--- src/rtl/dpll_pkg.sv ---
//------------------------------------------------------------------------------
// Module   : dpll_pkg
// Brief    : Shared types and helpers for the DPLL gear-shifting loop filter.
// Revision : 1.0 - initial release
//------------------------------------------------------------------------------
`default_nettype none

package dpll_pkg;

    typedef enum logic {
        GEAR_ACQ = 1'b0,
        GEAR_TRK = 1'b1
    } gear_e;

    // Clamp a signed value into the unsigned range [0, 2^width-1]
    function automatic logic signed [63:0] sat_u(input logic signed [63:0] value,
                                                 input int                 width);
        logic signed [63:0] hi;
        hi = (64'sd1 <<< width) - 64'sd1;
        if (value < 0) begin
            return '0;
        end
        if (value > hi) begin
            return hi;
        end
        return value;
    endfunction

    // Operates on a sign-extended copy, so the most negative TDC code cannot overflow
    function automatic logic signed [31:0] abs_s(input logic signed [31:0] terr);
        return (terr < 0) ? -terr : terr;
    endfunction

endpackage

`default_nettype wire

--- src/rtl/dpll_lock_det.sv ---
//------------------------------------------------------------------------------
// Module   : dpll_lock_det
// Brief    : Lock window compare, qualification counters and ACQ/TRK gear FSM.
// Revision : 1.0 - initial release
//------------------------------------------------------------------------------
`default_nettype none

module dpll_lock_det
    import dpll_pkg::*;
#(
    parameter int TERR_W     = 4,
    parameter int LOCK_WIN   = 1,
    parameter int LOCK_CNT   = 16,
    parameter int UNLOCK_CNT = 4,
    parameter int ACQ_MIN    = 32
) (
    input  logic                     clk,
    input  logic                     reset,
    input  logic                     en,
    input  logic signed [TERR_W-1:0] terr,
    output gear_e                    gear,
    output logic                     locked
);

    gear_e       state_q, state_d;
    logic [31:0] in_cnt_q, in_cnt_d;
    logic [31:0] out_cnt_q, out_cnt_d;
    logic [31:0] acq_cnt_q, acq_cnt_d;
    logic        w_in_win;

    always_comb begin
        w_in_win  = (abs_s(32'(terr)) <= LOCK_WIN);
        state_d   = state_q;
        in_cnt_d  = in_cnt_q;
        out_cnt_d = out_cnt_q;
        acq_cnt_d = acq_cnt_q;
        if (en) begin
            case (state_q)
                GEAR_ACQ: begin
                    acq_cnt_d = (acq_cnt_q >= ACQ_MIN) ? acq_cnt_q : acq_cnt_q + 32'd1;
                    if (w_in_win) begin
                        in_cnt_d = (in_cnt_q >= LOCK_CNT) ? in_cnt_q : in_cnt_q + 32'd1;
                    end else begin
                        in_cnt_d = '0;
                    end
                    // Qualify on the updated counts so the lock lands on the completing edge
                    if ((in_cnt_d >= LOCK_CNT) && (acq_cnt_d >= ACQ_MIN)) begin
                        state_d   = GEAR_TRK;
                        in_cnt_d  = '0;
                        acq_cnt_d = '0;
                        out_cnt_d = '0;
                    end
                end
                GEAR_TRK: begin
                    if (w_in_win) begin
                        out_cnt_d = '0;
                    end else begin
                        out_cnt_d = (out_cnt_q >= UNLOCK_CNT) ? out_cnt_q : out_cnt_q + 32'd1;
                    end
                    if (out_cnt_d >= UNLOCK_CNT) begin
                        state_d   = GEAR_ACQ;
                        in_cnt_d  = '0;
                        acq_cnt_d = '0;
                        out_cnt_d = '0;
                    end
                end
                default: state_d = GEAR_ACQ;
            endcase
        end
    end

    always_ff @(posedge clk) begin
        if (reset) begin
            state_q   <= GEAR_ACQ;
            in_cnt_q  <= '0;
            out_cnt_q <= '0;
            acq_cnt_q <= '0;
        end else begin
            state_q   <= state_d;
            in_cnt_q  <= in_cnt_d;
            out_cnt_q <= out_cnt_d;
            acq_cnt_q <= acq_cnt_d;
        end
    end

    assign gear   = state_q;
    assign locked = (state_q == GEAR_TRK);

endmodule

`default_nettype wire

--- src/rtl/dpll_lf_gear.sv ---
//------------------------------------------------------------------------------
// Module   : dpll_lf_gear
// Brief    : Two-gear PI loop filter with bang-bang option, lock detect and clamp.
// Revision : 1.0 - initial release
//------------------------------------------------------------------------------
`default_nettype none

module dpll_lf_gear
    import dpll_pkg::*;
#(
    parameter int TERR_W     = 4,
    parameter int DCTRL_W    = 13,
    parameter int INIT_VALUE = 1 << (DCTRL_W - 1),
    parameter int KP_SH_ACQ  = 6,
    parameter int KI_SH_ACQ  = 1,
    parameter int KP_SH_TRK  = 5,
    parameter int KI_SH_TRK  = 0,
    parameter int LOCK_WIN   = 1,
    parameter int LOCK_CNT   = 16,
    parameter int UNLOCK_CNT = 4,
    parameter int ACQ_MIN    = 32
) (
    input  logic                     clk,
    input  logic                     reset,
    input  logic signed [TERR_W-1:0] terr,
    input  logic                     en,
    input  logic                     mode_bb,
    output logic [DCTRL_W-1:0]       dctrl,
    output logic                     gear,
    output logic                     locked,
    output logic                     sat
);

    localparam int IW = DCTRL_W + TERR_W + 8;

    gear_e                     w_gear;
    logic signed [TERR_W-1:0]  w_err;
    int                        w_kp_sh;
    int                        w_ki_sh;
    logic signed [63:0]        w_i_sum, w_i_clamp, w_p_sum, w_p_clamp;
    logic signed [IW-1:0]      integ_q, integ_d;
    logic [DCTRL_W-1:0]        dctrl_q, dctrl_d;
    logic                      sat_q, sat_d;

    dpll_lock_det #(
        .TERR_W     (TERR_W),
        .LOCK_WIN   (LOCK_WIN),
        .LOCK_CNT   (LOCK_CNT),
        .UNLOCK_CNT (UNLOCK_CNT),
        .ACQ_MIN    (ACQ_MIN)
    ) u_lock_det (
        .clk    (clk),
        .reset  (reset),
        .en     (en),
        .terr   (terr),
        .gear   (w_gear),
        .locked (locked)
    );

    always_comb begin
        if (mode_bb) begin
            w_err = terr[TERR_W-1] ? '1 : ((terr != '0) ? TERR_W'(1) : '0);
        end else begin
            w_err = terr;
        end
        w_kp_sh = (w_gear == GEAR_TRK) ? KP_SH_TRK : KP_SH_ACQ;
        w_ki_sh = (w_gear == GEAR_TRK) ? KI_SH_TRK : KI_SH_ACQ;

        // Proportional term rides on the already-clamped integrator value
        w_i_sum   = 64'(integ_q) + (64'(w_err) <<< w_ki_sh);
        w_i_clamp = sat_u(w_i_sum, DCTRL_W);
        w_p_sum   = w_i_clamp + (64'(w_err) <<< w_kp_sh);
        w_p_clamp = sat_u(w_p_sum, DCTRL_W);

        integ_d = integ_q;
        dctrl_d = dctrl_q;
        sat_d   = sat_q;
        if (en) begin
            integ_d = IW'(w_i_clamp);
            dctrl_d = DCTRL_W'(w_p_clamp);
            sat_d   = (w_i_clamp != w_i_sum) || (w_p_clamp != w_p_sum);
        end
    end

    always_ff @(posedge clk) begin
        if (reset) begin
            integ_q <= IW'(INIT_VALUE);
            dctrl_q <= DCTRL_W'(INIT_VALUE);
            sat_q   <= 1'b0;
        end else begin
            integ_q <= integ_d;
            dctrl_q <= dctrl_d;
            sat_q   <= sat_d;
        end
    end

    assign dctrl = dctrl_q;
    assign sat   = sat_q;
    assign gear  = (w_gear == GEAR_TRK);

endmodule

`default_nettype wire

--- config.mk ---
export PLATFORM = asap7
export DESIGN_NAME = dpll_lf_gear
export DESIGN_NICKNAME = d
export VERILOG_FILES = /design/src/rtl/dpll_pkg.sv /design/src/rtl/dpll_lock_det.sv /design/src/rtl/dpll_lf_gear.sv
export SDC_FILE = /design/constraint.sdc
export NUM_CORES = 1
export LEC_CHECK = 0
export BUFFER_PORTS_ARGS = -buffer_cell BUFx2_ASAP7_75t_R
export CAP_MARGIN = 20
export CELL_PAD_IN_SITES_DETAIL_PLACEMENT = 0
export CELL_PAD_IN_SITES_GLOBAL_PLACEMENT = 1
export CORE_MARGIN = 1
export CORE_UTILIZATION = 49
export CORNER = TC
export CTS_CLUSTER_SIZE = 25
export DETAILED_ROUTE_END_ITERATION = 10
export PLACE_DENSITY_LB_ADDON = 0.2
export REMOVE_ABC_BUFFERS = 1
export SLEW_MARGIN = 15
export SYNTH_ARGS = -nofsm -noshare
export SYNTH_HDL_FRONTEND = slang
export SYNTH_HIERARCHICAL = 1
export SYNTH_MINIMUM_KEEP_SIZE = 0
export SYNTH_SLANG_ARGS = --single-unit
--- constraint.sdc ---
# times in ps, capacitances in fF
create_clock -name clk -period 808 [get_ports clk]
set_clock_uncertainty 20 [all_clocks]
set_input_delay 40.4 -clock clk [delete_from_list [all_inputs] [get_ports clk]]
set_output_delay 40.4 -clock clk [all_outputs]
set_load 5 [all_outputs]
==> out/metrics.yaml, run 1 <==
status:
  status: "finished, final reports clean"
timing:
  max_clock_freq_ghz: 1.31
  finalCritPeriodShare_pct: 94.3
  slew_violations: 0
  worstMarginPinSlew_ps: 167
  fin_crit_ps: 762
  slew_headroom_pct: 47.9
  fin_tns_setup_ps: 0
  setup_viol: 0
  rsz0062_at_grt: "false"
  hold_violations: 0
power_and_ir_drop:
  power_leakage_uw: 0.0716
  peakVddDrop_v: 0.00134
  power_density_mw_per_mm2: 4710
synth:
  yosysWarnings: 33
  synthFlopType: "DFFHQNx1"
  synth-async-reset-ratio_pct: 0
  syn_avg_cell_area_um2: 0.131
  syn_inst: 624
  synth_area_um2: 82.0
  seq_area_frac_synth_pct: 33.4
  synth_cell_types: 50
  ys_ff_latch: 94
clocking:
  clockBufferDepth: 2
  cts_buffers: 9
  clock-root-buffer: "BUFx4"
  cts_sinks: 94
  clkTransAtPathRegs_ps: 30
  h-tree-depth: 3
  cts-resized-gates: 0
  tritoncts: "built"
  clk_latency_ps: 68
drt:
  wl_m4_um: 79
  wl_m3_um: 741
  ant_nets: 0
  drt_iter0_drc: 148
  via_per_inst: 7.29
  top_layer_used: "M5"
  wl_um: 1430
  routedLengthm2_um: 575
  post-route-drc-count: 0
  drtPass1Iterations: 4
  wire_per_inst_um: 1.96
  vias: 5295
finish:
  area_delta_synth_final_pct: 3.97
  drive_gt1_share_pct: 33.9
  fin_cells: 726
  final_core_util_pct: 52.0
  diodes: 0
  seq_area_um2: 27.4
  nets: 637
  multi_input_area_um2: 48.3
  fillers: 848
  layout_common_cells: "DFFHQNx1, NOR2x1, INVx1"
  layout_commonest_cell: "DFFHQNx1"
floorplanning:
  die_h_um: 14.9
  core_um2: 164
  start_util_pct: 50.1
  die-area_um2: 223
  rows: 47
  die_w_um: 14.9
  io_pins: 24
worst_setup_path:
  crit_path_start: "u_lock_det/gear$_SDFFE_PP0P_"
  critPathKind: "reg -> reg"
  ff2ff_setup_slack_ps: 46
  setup.worst_path.end: "dctrl[10]$_SDFFE_PP0P_"
  worstRegToRegCells: 23
  crit_path_max_fanout: 15
  required_ps: 852
  regToRegEndpoint: "dctrl[10]$_SDFFE_PP0P_"
  crit_path_start_kind: "register"
  arrival_ps: 806
  r2r-start: "u_lock_det/gear$_SDFFE_PP0P_"
  end_kind: "register"
placement:
  dp.cells: 708
  gp_congestion: 0.562
  hpwlAfterDp_um: 1070
  io_buffer_count: 23
job:
  cap_violations: 0
global_routing:
  grt_pass1_wl_um: 2300
  overflow: 0
  grt_max_degree: 33
  grt_pass1_vias: 4927
  grt_use_total_pct: 7.86
hold_path:
  hp-start: "reset"
  min_path_type: "in -> reg"
[sequential cells by signal (all words and copies together) (netlist names)]
| name | count |
|---|---|
| u_lock_det/out_cnt_q | 2 |
| sat | 1 |
| integ_q | 13 |
| u_lock_det/in_cnt_q | 32 |
| u_lock_det/acq_cnt_q | 32 |
| u_lock_det/gear | 1 |
| dctrl | 13 |
[cells in the mapped netlist, drive strengths merged, types with 4 or more instances]
| cell | n | area, um^2 |
|---|---|---|
| DFFHQN | 94 | 27.4 |
| NOR2 | 87 | 7.67 |
| INV | 51 | 2.27 |
| OA21 | 40 | 4.08 |
| BUF | 39 | 4.02 |
| NAND2 | 31 | 2.71 |
| AND4 | 29 | 3.08 |
| AO21 | 28 | 2.46 |
| XNOR2 | 26 | 4.17 |
| OR3 | 24 | 2.11 |
| OA211 | 23 | 2.68 |
| AND2 | 21 | 1.84 |
| OR2 | 16 | 1.40 |
| AND3 | 15 | 1.34 |
| OR4 | 15 | 1.56 |
| AOI21 | 13 | 1.52 |
| OAI21 | 9 | 1.05 |
| NAND3 | 7 | 1.25 |
| AND5 | 6 | 0.875 |
| AO221 | 6 | 0.875 |
| OA31 | 5 | 1.09 |
| OR5 | 5 | 0.598 |
| XOR2 | 5 | 0.802 |
| OAI22 | 4 | 0.583 |
[repair_timing]
action,CTS,global route
endpoints found under the hold margin,8,0
setup buffers,0,0
setup endpoints to repair,0,0
hold buffers,2,0
[where the power goes]
part	total (uW)	leakage [uW]	switching [uW]	internal (uW)
registers	159	0.0208	10.3	149
clock network	90.4	0.00253	51.1	39.3
logic	152	0.0483	76.6	75.3
[worst min path at each step]
stage                                                        to  cells after the start
after floorplan                           dctrl[6]$_SDFFE_PP0P_                      1
after global placement    u_lock_det/acq_cnt_q[13]$_SDFFE_PP0P_                      1
after detailed placement  u_lock_det/acq_cnt_q[29]$_SDFFE_PP0P_                      1
after CTS                   u_lock_det/in_cnt_q[2]$_SDFFE_PP0P_                      3
after global routing        u_lock_det/in_cnt_q[2]$_SDFFE_PP0P_                      3
final                       u_lock_det/in_cnt_q[2]$_SDFFE_PP0P_                      3
[kinds of logic (layout without fill, tap and decap cells)]
group	after synthesis	in the layout	share of synthesized area (%)
AND/OR/NAND/NOR	259	259	30.6
AO/OA/AOI/OAI	147	147	21.6
flip-flops	94	94	33.4
buffers and inverters	90	98	7.68
XOR/XNOR	31	31	6.06
adder cells (fa/ha/maj)	3	3	0.658
[per-layer routing]
layer / vias up / global-route usage (%)
M7: - / 0
M3: 171 / 16.9
M5: 0 / 2.23
M6: 0 / 0
M1: 2172 / -
M2: 2924 / 17.0
M4: 28 / 1.72
[cell type report]
cell class,count,share of cell area [%]
multi-input cells,440,56.6
flip-flops and latches,94,32.2
well taps,94,3.22
repair buffers,31,2.75
inverters,51,2.67
clock buffers,12,1.81
clock inverters,4,0.753
[worst max-delay path, cell delays in order, from the launching register on]
cell and delay (ps):
DFFHQNx1 69, INVx2 38, OR3x1 28, NAND2x1 11, OR3x1 41, FAx1 47
INVx1 19, OA211x2 35, AO21x1 28, NOR2x1 24, AO21x1 27, OR4x1 22
AND3x1 35, AO21x1 34, NOR2x1 19, FAx1 39, INVx1 18, NOR2x1 13
OA211x2 27, OAI22x1 19, AO21x1 38, OA21x2 41, OA21x2 29, OA211x2 35
[per-stage QoR]
stage	instance area [um^2]	power, uW	hold WS, ps	worst slack (ps)
2_1_floorplan	78.0	295	15.1	34.5
3_3_place_gp	82.9	316	33.7	61.3
3_5_place_dp	82.9	317	33.8	52.3
4_1_cts	85.2	403	0.566	47.6
5_1_grt	85.2	414	0.250	17.0
6_report	85.2	402	2.69	46.4
(Power assumes the default switching activity.)
==> run 2: changes to the inputs <==
- SETUP_SLACK_MARGIN: not set -> 50.0
==> out/metrics.yaml, run 2 (synthesized netlist as in run 1, its figures left out) <==
status:
  status: "finished, final reports clean"
finish:
  diodes: 0  # unchanged
  layout_common_cells: "DFFHQNx1, NOR2x1, INVx1"
  fin_cells: 737  # +1.5%
  drive_gt1_share_pct: 35.1  # +1.3 points
  layout_commonest_cell: "DFFHQNx1"
  reg_top3: "u_lock_det/acq_cnt_q x32, u_lock_det/in_cnt_q x32"
  final_core_util_pct: 52.6  # +0.59 points
  nets: 648  # +1.7%
  area_delta_synth_final_pct: 5.14
  finalInstanceArea_um2: 86.2  # +1.1%
power_and_ir_drop:
  peakVddDrop_v: 0.00134  # -0.29%
  power_density_mw_per_mm2: 4700  # -0.32%
  p_int_uw: 266  # +0.95%
  power_frac_clock_pct: 22.3  # -0.2 points
  p_sw_share_pct: 34.3  # -0.093 points
  p_comb_share_pct: 38.3  # +0.5 points
  seqPwrFrac_pct: 39.4  # -0.3 points
  p_switching_uw: 139  # +0.53%
  power_leakage_uw: 0.0731  # +2.1%
placement:
  io_buffer_count: 23  # unchanged
  place_area_um2: 82.9  # unchanged
  dp.cells: 708  # unchanged
  hpwlAfterDp_um: 1070  # unchanged
  gp_congestion: 0.562  # unchanged
  dpl_worst_slack_ps: 52.3  # unchanged
timing:
  rsz0062_at_grt: "false"
  setup_ws_ps: 73.7  # +27.3 ps
  slew_headroom_pct: 47.9  # about the same
  slew_violations: 0  # unchanged
  max_clock_freq_ghz: 1.36  # +3.7%
  finalCritPeriodShare_pct: 90.9  # -3.4 points
  fin_crit_ps: 734  # -27.3 ps
  hold_violations: 0  # unchanged
  setup_viol: 0  # unchanged
  worstMarginPinSlew_ps: 167  # -0.0694 ps
  fin_tns_setup_ps: 0  # unchanged
hold_path:
  min_path_type: "in -> reg"
drt:
  ant_nets: 0  # unchanged
  wire_per_inst_um: 1.95  # -0.59%
  wl_m3_um: 745  # +0.54%
  routedLengthm2_um: 582  # +1.2%
  wl_m4_um: 81  # +2.5%
  vias: 5372  # +1.5%
  wl_um: 1440  # +0.91%
  drt_iter0_drc: 131  # -11%
  post-route-drc-count: 0  # unchanged
  drtPass1Iterations: 4  # unchanged
  via_per_inst: 7.29  # about the same
global_routing:
  grt_pass1_vias: 4927  # unchanged
  overflow: 0  # unchanged
  grt_use_total_pct: 7.86  # unchanged
  grt_pass1_wl_um: 2300  # unchanged
  grt_max_degree: 33  # unchanged
job:
  cap_violations: 0  # unchanged
worst_setup_path:
  crit_family: "compound AO/OA/AOI/OAI gates"
  end_kind: "register"
  crit_path_start_kind: "register"
  critPathMaxStageDelay_ps: 78  # +8 ps
  crit_path_top_delay_cell: "DFFHQNx1"
  required_ps: 852  # about the same
  cp.buffers_inverters: 5  # +2
  crit_path_max_fanout: 11  # -4
  crit_path_cell_trace: "INVx3, BUFx3, BUFx3, OA21x2, AOI21x1, XNOR2x2, OR2x2, OA211x2, INVx1, AND3x1, AO21x2, NOR2x1, FAx1, INVx1, NOR2x1, OA211x2, OAI22x1, AO21x2, OA21x2, OA21x2, OA211x2"
  arrival_ps: 779  # -27 ps
  critPathKind: "reg -> reg"
clocking:
  cts_sinks: 94  # unchanged
  cts_buffers: 9  # unchanged
  clock-root-buffer: "BUFx4"
  tritoncts: "built"
  clk_latency_ps: 68  # about the same
  clockBufferDepth: 2  # unchanged
  h-tree-depth: 3  # unchanged
  clkTransAtPathRegs_ps: 32  # about the same
floorplanning:
  rows: 47  # unchanged
  io_pins: 24  # unchanged
  core_um2: 164  # unchanged
  die_h_um: 14.9  # unchanged
  die_w_um: 14.9  # unchanged
  die-area_um2: 223  # unchanged
  start_util_pct: 50.1  # unchanged
run 2: changes by cell type in the layout (fill, tap and decap cells not counted), sizes merged:
cell / change
INV: +1
BUF: +10
run 2: metrics by stage:
| step | total power [uW] | hold slack, ps |
|---|---|---|
| floorplan | 295 | 15.1 |
| global placement | 316 | 33.7 |
| detailed placement | 317 | 33.8 |
| CTS | 403 | 0.566 |
| global route | 417 | 0.250 |
| finish | 405 | 2.04 |
run 2: area by class of cell:
| class | instances | area (um^2) |
|---|---|---|
| Clock buffer | 12 | 1.55 |
| Clock inverter | 4 | 0.642 |
| Fill cell | 855 | 77.6 |
| Inverter | 51 | 2.29 |
| Multi-Input combinational cell | 440 | 48.3 |
| Sequential cell | 94 | 27.4 |
| Tap cell | 94 | 2.74 |
| Timing Repair Buffer | 41 | 3.22 |
| Timing Repair inverter | 1 | 0.0437 |
run 2: metal layers:
layer  vias up  global-route usage (%)  share of wire [%]
M3         189                    16.9                 52
M5           0                    2.23                2.0
M1        2194                       -                  -
M6           0                       0                  0
M4          29                    1.72                5.6
M2        2960                    17.0                 40
M7           -                       0                  0
run 2: path summary, 6_finish.rpt:
check | startpoint | end | slack (ps) | cells past startpoint
setup / recovery | u_lock_det/gear$_SDFFE_PP0P_ | dctrl[10]$_SDFFE_PP0P_ | 74 | 21
setup reg to reg | u_lock_det/gear$_SDFFE_PP0P_ | dctrl[10]$_SDFFE_PP0P_ | 74 | 21
hold reg to reg | u_lock_det/acq_cnt_q[24]$_SDFFE_PP0P_ | u_lock_det/acq_cnt_q[24]$_SDFFE_PP0P_ | 33 | 1
hold / removal | reset | u_lock_det/out_cnt_q[1]$_SDFFE_PP0P_ | 2 | 3
run 2: what timing repair did:
item                                    in CTS  in global routing
endpoints found under the setup margin       1                 12
hold buffers                                 2                  0
pin swaps                                    0                  2
gates resized for setup                      1                  2
setup buffers                                0                 10
endpoints found under the hold margin        8                  0
gates cloned                                 0                  1
run 2: power by group through the flow:
stage | registers, uW | logic [uW] | clock network [uW]
final | 159 | 155 | 90.4
after global routing | 160 | 162 | 95.6
after CTS | 159 | 152 | 91.9
after detailed placement | 165 | 152 | 0
after global placement | 165 | 151 | 0
after floorplan | 164 | 131 | 0
run 2: tightest hold or removal path, stage by stage:
cell	delay [ps]
BUFx2	13
BUFx2	35
AOI21x1	14
==> run 3: changes to the inputs <==
- BUFFER_PORTS_ARGS: -buffer_cell BUFx2_ASAP7_75t_R -> -buffer_cell BUFx4_ASAP7_75t_R
- CORE_UTILIZATION: 49 -> 45
- GPL_ROUTABILITY_DRIVEN: not set -> 0
==> out/metrics.yaml, run 3 (synthesized netlist as in run 1, its figures left out) <==
finish:
  diodes: 0  # unchanged
  nets: 644  # -0.62%
  fillers: 863  # +0.94%
  drive_gt1_share_pct: 34.6  # -0.56 points
  layout_commonest_cell: "DFFHQNx1"
  final_core_util_pct: 49.0  # -3.7 points
  reg_top3: "u_lock_det/acq_cnt_q x32, u_lock_det/in_cnt_q x32"
  area_delta_synth_final_pct: 6.24
  fin_cells: 737  # unchanged
  layout_common_cells: "DFFHQNx1, NOR2x1, INVx1"
clocking:
  tritoncts: "built"
  clk_latency_ps: 68  # about the same
  clock-root-buffer: "BUFx4"
  cts_buffers: 9  # unchanged
  clkTransAtPathRegs_ps: 33  # about the same
  clockBufferDepth: 2  # unchanged
  h-tree-depth: 3  # unchanged
  cts_sinks: 94  # unchanged
drt:
  drt_iter0_drc: 129  # -1.5%
  wl_um: 1470  # +2.0%
  via_per_inst: 7.24  # -0.67%
  ant_nets: 0  # unchanged
  wire_per_inst_um: 1.99  # +2.0%
  drtPass1Iterations: 4  # unchanged
  post-route-drc-count: 0  # unchanged
  vias: 5336  # -0.67%
timing:
  finalCritPeriodShare_pct: 89.8  # -1.1 points
  rsz0062_at_grt: "false"
  worstMarginPinSlew_ps: 161  # -5.06 ps
  fin_crit_ps: 725  # -9.08 ps
  fin_tns_setup_ps: 0  # unchanged
  hold_violations: 0  # unchanged
  slew_headroom_pct: 49.5  # +1.6 points
  max_clock_freq_ghz: 1.38  # +1.3%
  slew_violations: 0  # unchanged
  fin_hold_ws_ps: 6.23  # +4.20 ps
  setup_ws_ps: 82.8  # +9.08 ps
  setup_viol: 0  # unchanged
global_routing:
  grt_max_degree: 37  # +12%
  grt_use_total_pct: 7.52  # -0.34 points
  grt_pass1_vias: 4966  # +0.79%
  grt_pass1_wl_um: 2370  # +2.9%
  overflow: 0  # unchanged
placement:
  io_buffer_count: 23  # unchanged
  dp.cells: 710  # +0.28%
  dpl_worst_slack_ps: 53.4  # +1.16 ps
  hpwlAfterDp_um: 1080  # +0.56%
worst_setup_path:
  required_ps: 855  # +2 ps
  cp.buffers_inverters: 3  # -2
  critPathKind: "reg -> reg"
  crit_top_cell: "AO21x1"
  end_kind: "register"
  ff2ff_setup_slack_ps: 83  # +9 ps
  crit_path_cell_trace: "INVx3, OR3x1, NAND2x1, OR3x1, FAx1, INVx1, OA211x2, AO21x1, NOR2x1, AO21x1, OR4x1, AND3x1, AO21x1, NOR2x1, FAx1, INVx1, NOR2x1, OA211x2, OAI22x1, AO21x1, OA21x2, OA21x2, OA211x2"
  critPathMaxStageDelay_ps: 68  # -9 ps
  r2r-start: "u_lock_det/gear$_SDFFE_PP0P_"
  regToRegEndpoint: "dctrl[10]$_SDFFE_PP0P_"
  crit_path_start_kind: "register"
  crit_family: "compound AO/OA/AOI/OAI gates"
  worstRegToRegCells: 23  # +9.5%
  crit_path_max_fanout: 11  # unchanged
  crit_path_top_delay_cell: "DFFHQNx1"
  arrival_ps: 772  # -7 ps
floorplanning:
  die_w_um: 15.5  # +3.8%
  core_um2: 178  # +8.6%
  io_pins: 24  # unchanged
  die_h_um: 15.5  # +3.8%
  die-area_um2: 240  # +7.7%
  start_util_pct: 46.1  # -4.0 points
  rows: 49  # +4.3%
power_and_ir_drop:
  power_density_mw_per_mm2: 4620  # -1.7%
  peakVddDrop_v: 0.00130  # -2.8%
  power_leakage_uw: 0.0740  # +1.2%
hold_path:
  worstHoldPathCells: 3  # unchanged
  hp-start: "reset"
  min_path_type: "in -> reg"
  hold_end: "integ_q[12]$_SDFFE_PP1P_"
status:
  status: "finished, final reports clean"
job:
  cap_violations: 0  # unchanged
[run 3: how the worst max path moves through the flow]
stage | startpoint | endpoint | cells after the start
floorplan | u_lock_det/gear$_SDFFE_PP0P_ | dctrl[10]$_SDFFE_PP0P_ | 23
global placement | terr[3] | dctrl[10]$_SDFFE_PP0P_ | 23
detailed placement | u_lock_det/gear$_SDFFE_PP0P_ | dctrl[10]$_SDFFE_PP0P_ | 23
CTS | u_lock_det/gear$_SDFFE_PP0P_ | dctrl[10]$_SDFFE_PP0P_ | 23
global route | u_lock_det/gear$_SDFFE_PP0P_ | dctrl[10]$_SDFFE_PP0P_ | 23
finish | u_lock_det/gear$_SDFFE_PP0P_ | dctrl[10]$_SDFFE_PP0P_ | 23
[run 3: per-stage QoR]
stage	area, um^2	power, uW
final	87.1	402
after global routing	87.1	416
after CTS	86.3	402
after detailed placement	83.5	320
after global placement	83.5	320
after floorplan	78.0	295
[run 3: timing repair]
action | in CTS | in global routing
hold buffers | 2 | 0
gates resized for setup | 1 | 0
hold endpoints to repair | 9 | 0
pin swaps | 0 | 2
endpoints found under the setup margin | 1 | 12
setup buffers | 0 | 9
[run 3: final cells by class]
cell class	instances	area, um^2	area share, %
tap	98	2.86	3.28
inverter	51	2.29	2.63
clock inverter	6	1.52	1.74
timing repair buffer	38	3.63	4.17
multi-input combinational	440	48.3	55.4
clock buffer	10	1.12	1.29
sequential	94	27.4	31.5
[run 3: where the power goes]
part,total [uW],internal [uW],switching [uW],leakage [uW]
combinational,157,79.9,77.0,0.0509
sequential,159,149,10.1,0.0208
clock,85.9,31.2,54.7,0.00229
[run 3: tightest hold or removal path, stage by stage]
cell	delay, ps
BUFx2	15
BUFx4	30
AO221x1	25
[run 3: per-layer routing]
layer / wire length [um] / vias to the layer above / global-route usage (%)
M7: 0 / - / 0
M5: 38 / 0 / 2.36
M2: 617 / 2947 / 16.9
M1: - / 2188 / -
M3: 737 / 174 / 15.6
M6: 0 / 0 / 0
M4: 74 / 27 / 1.44
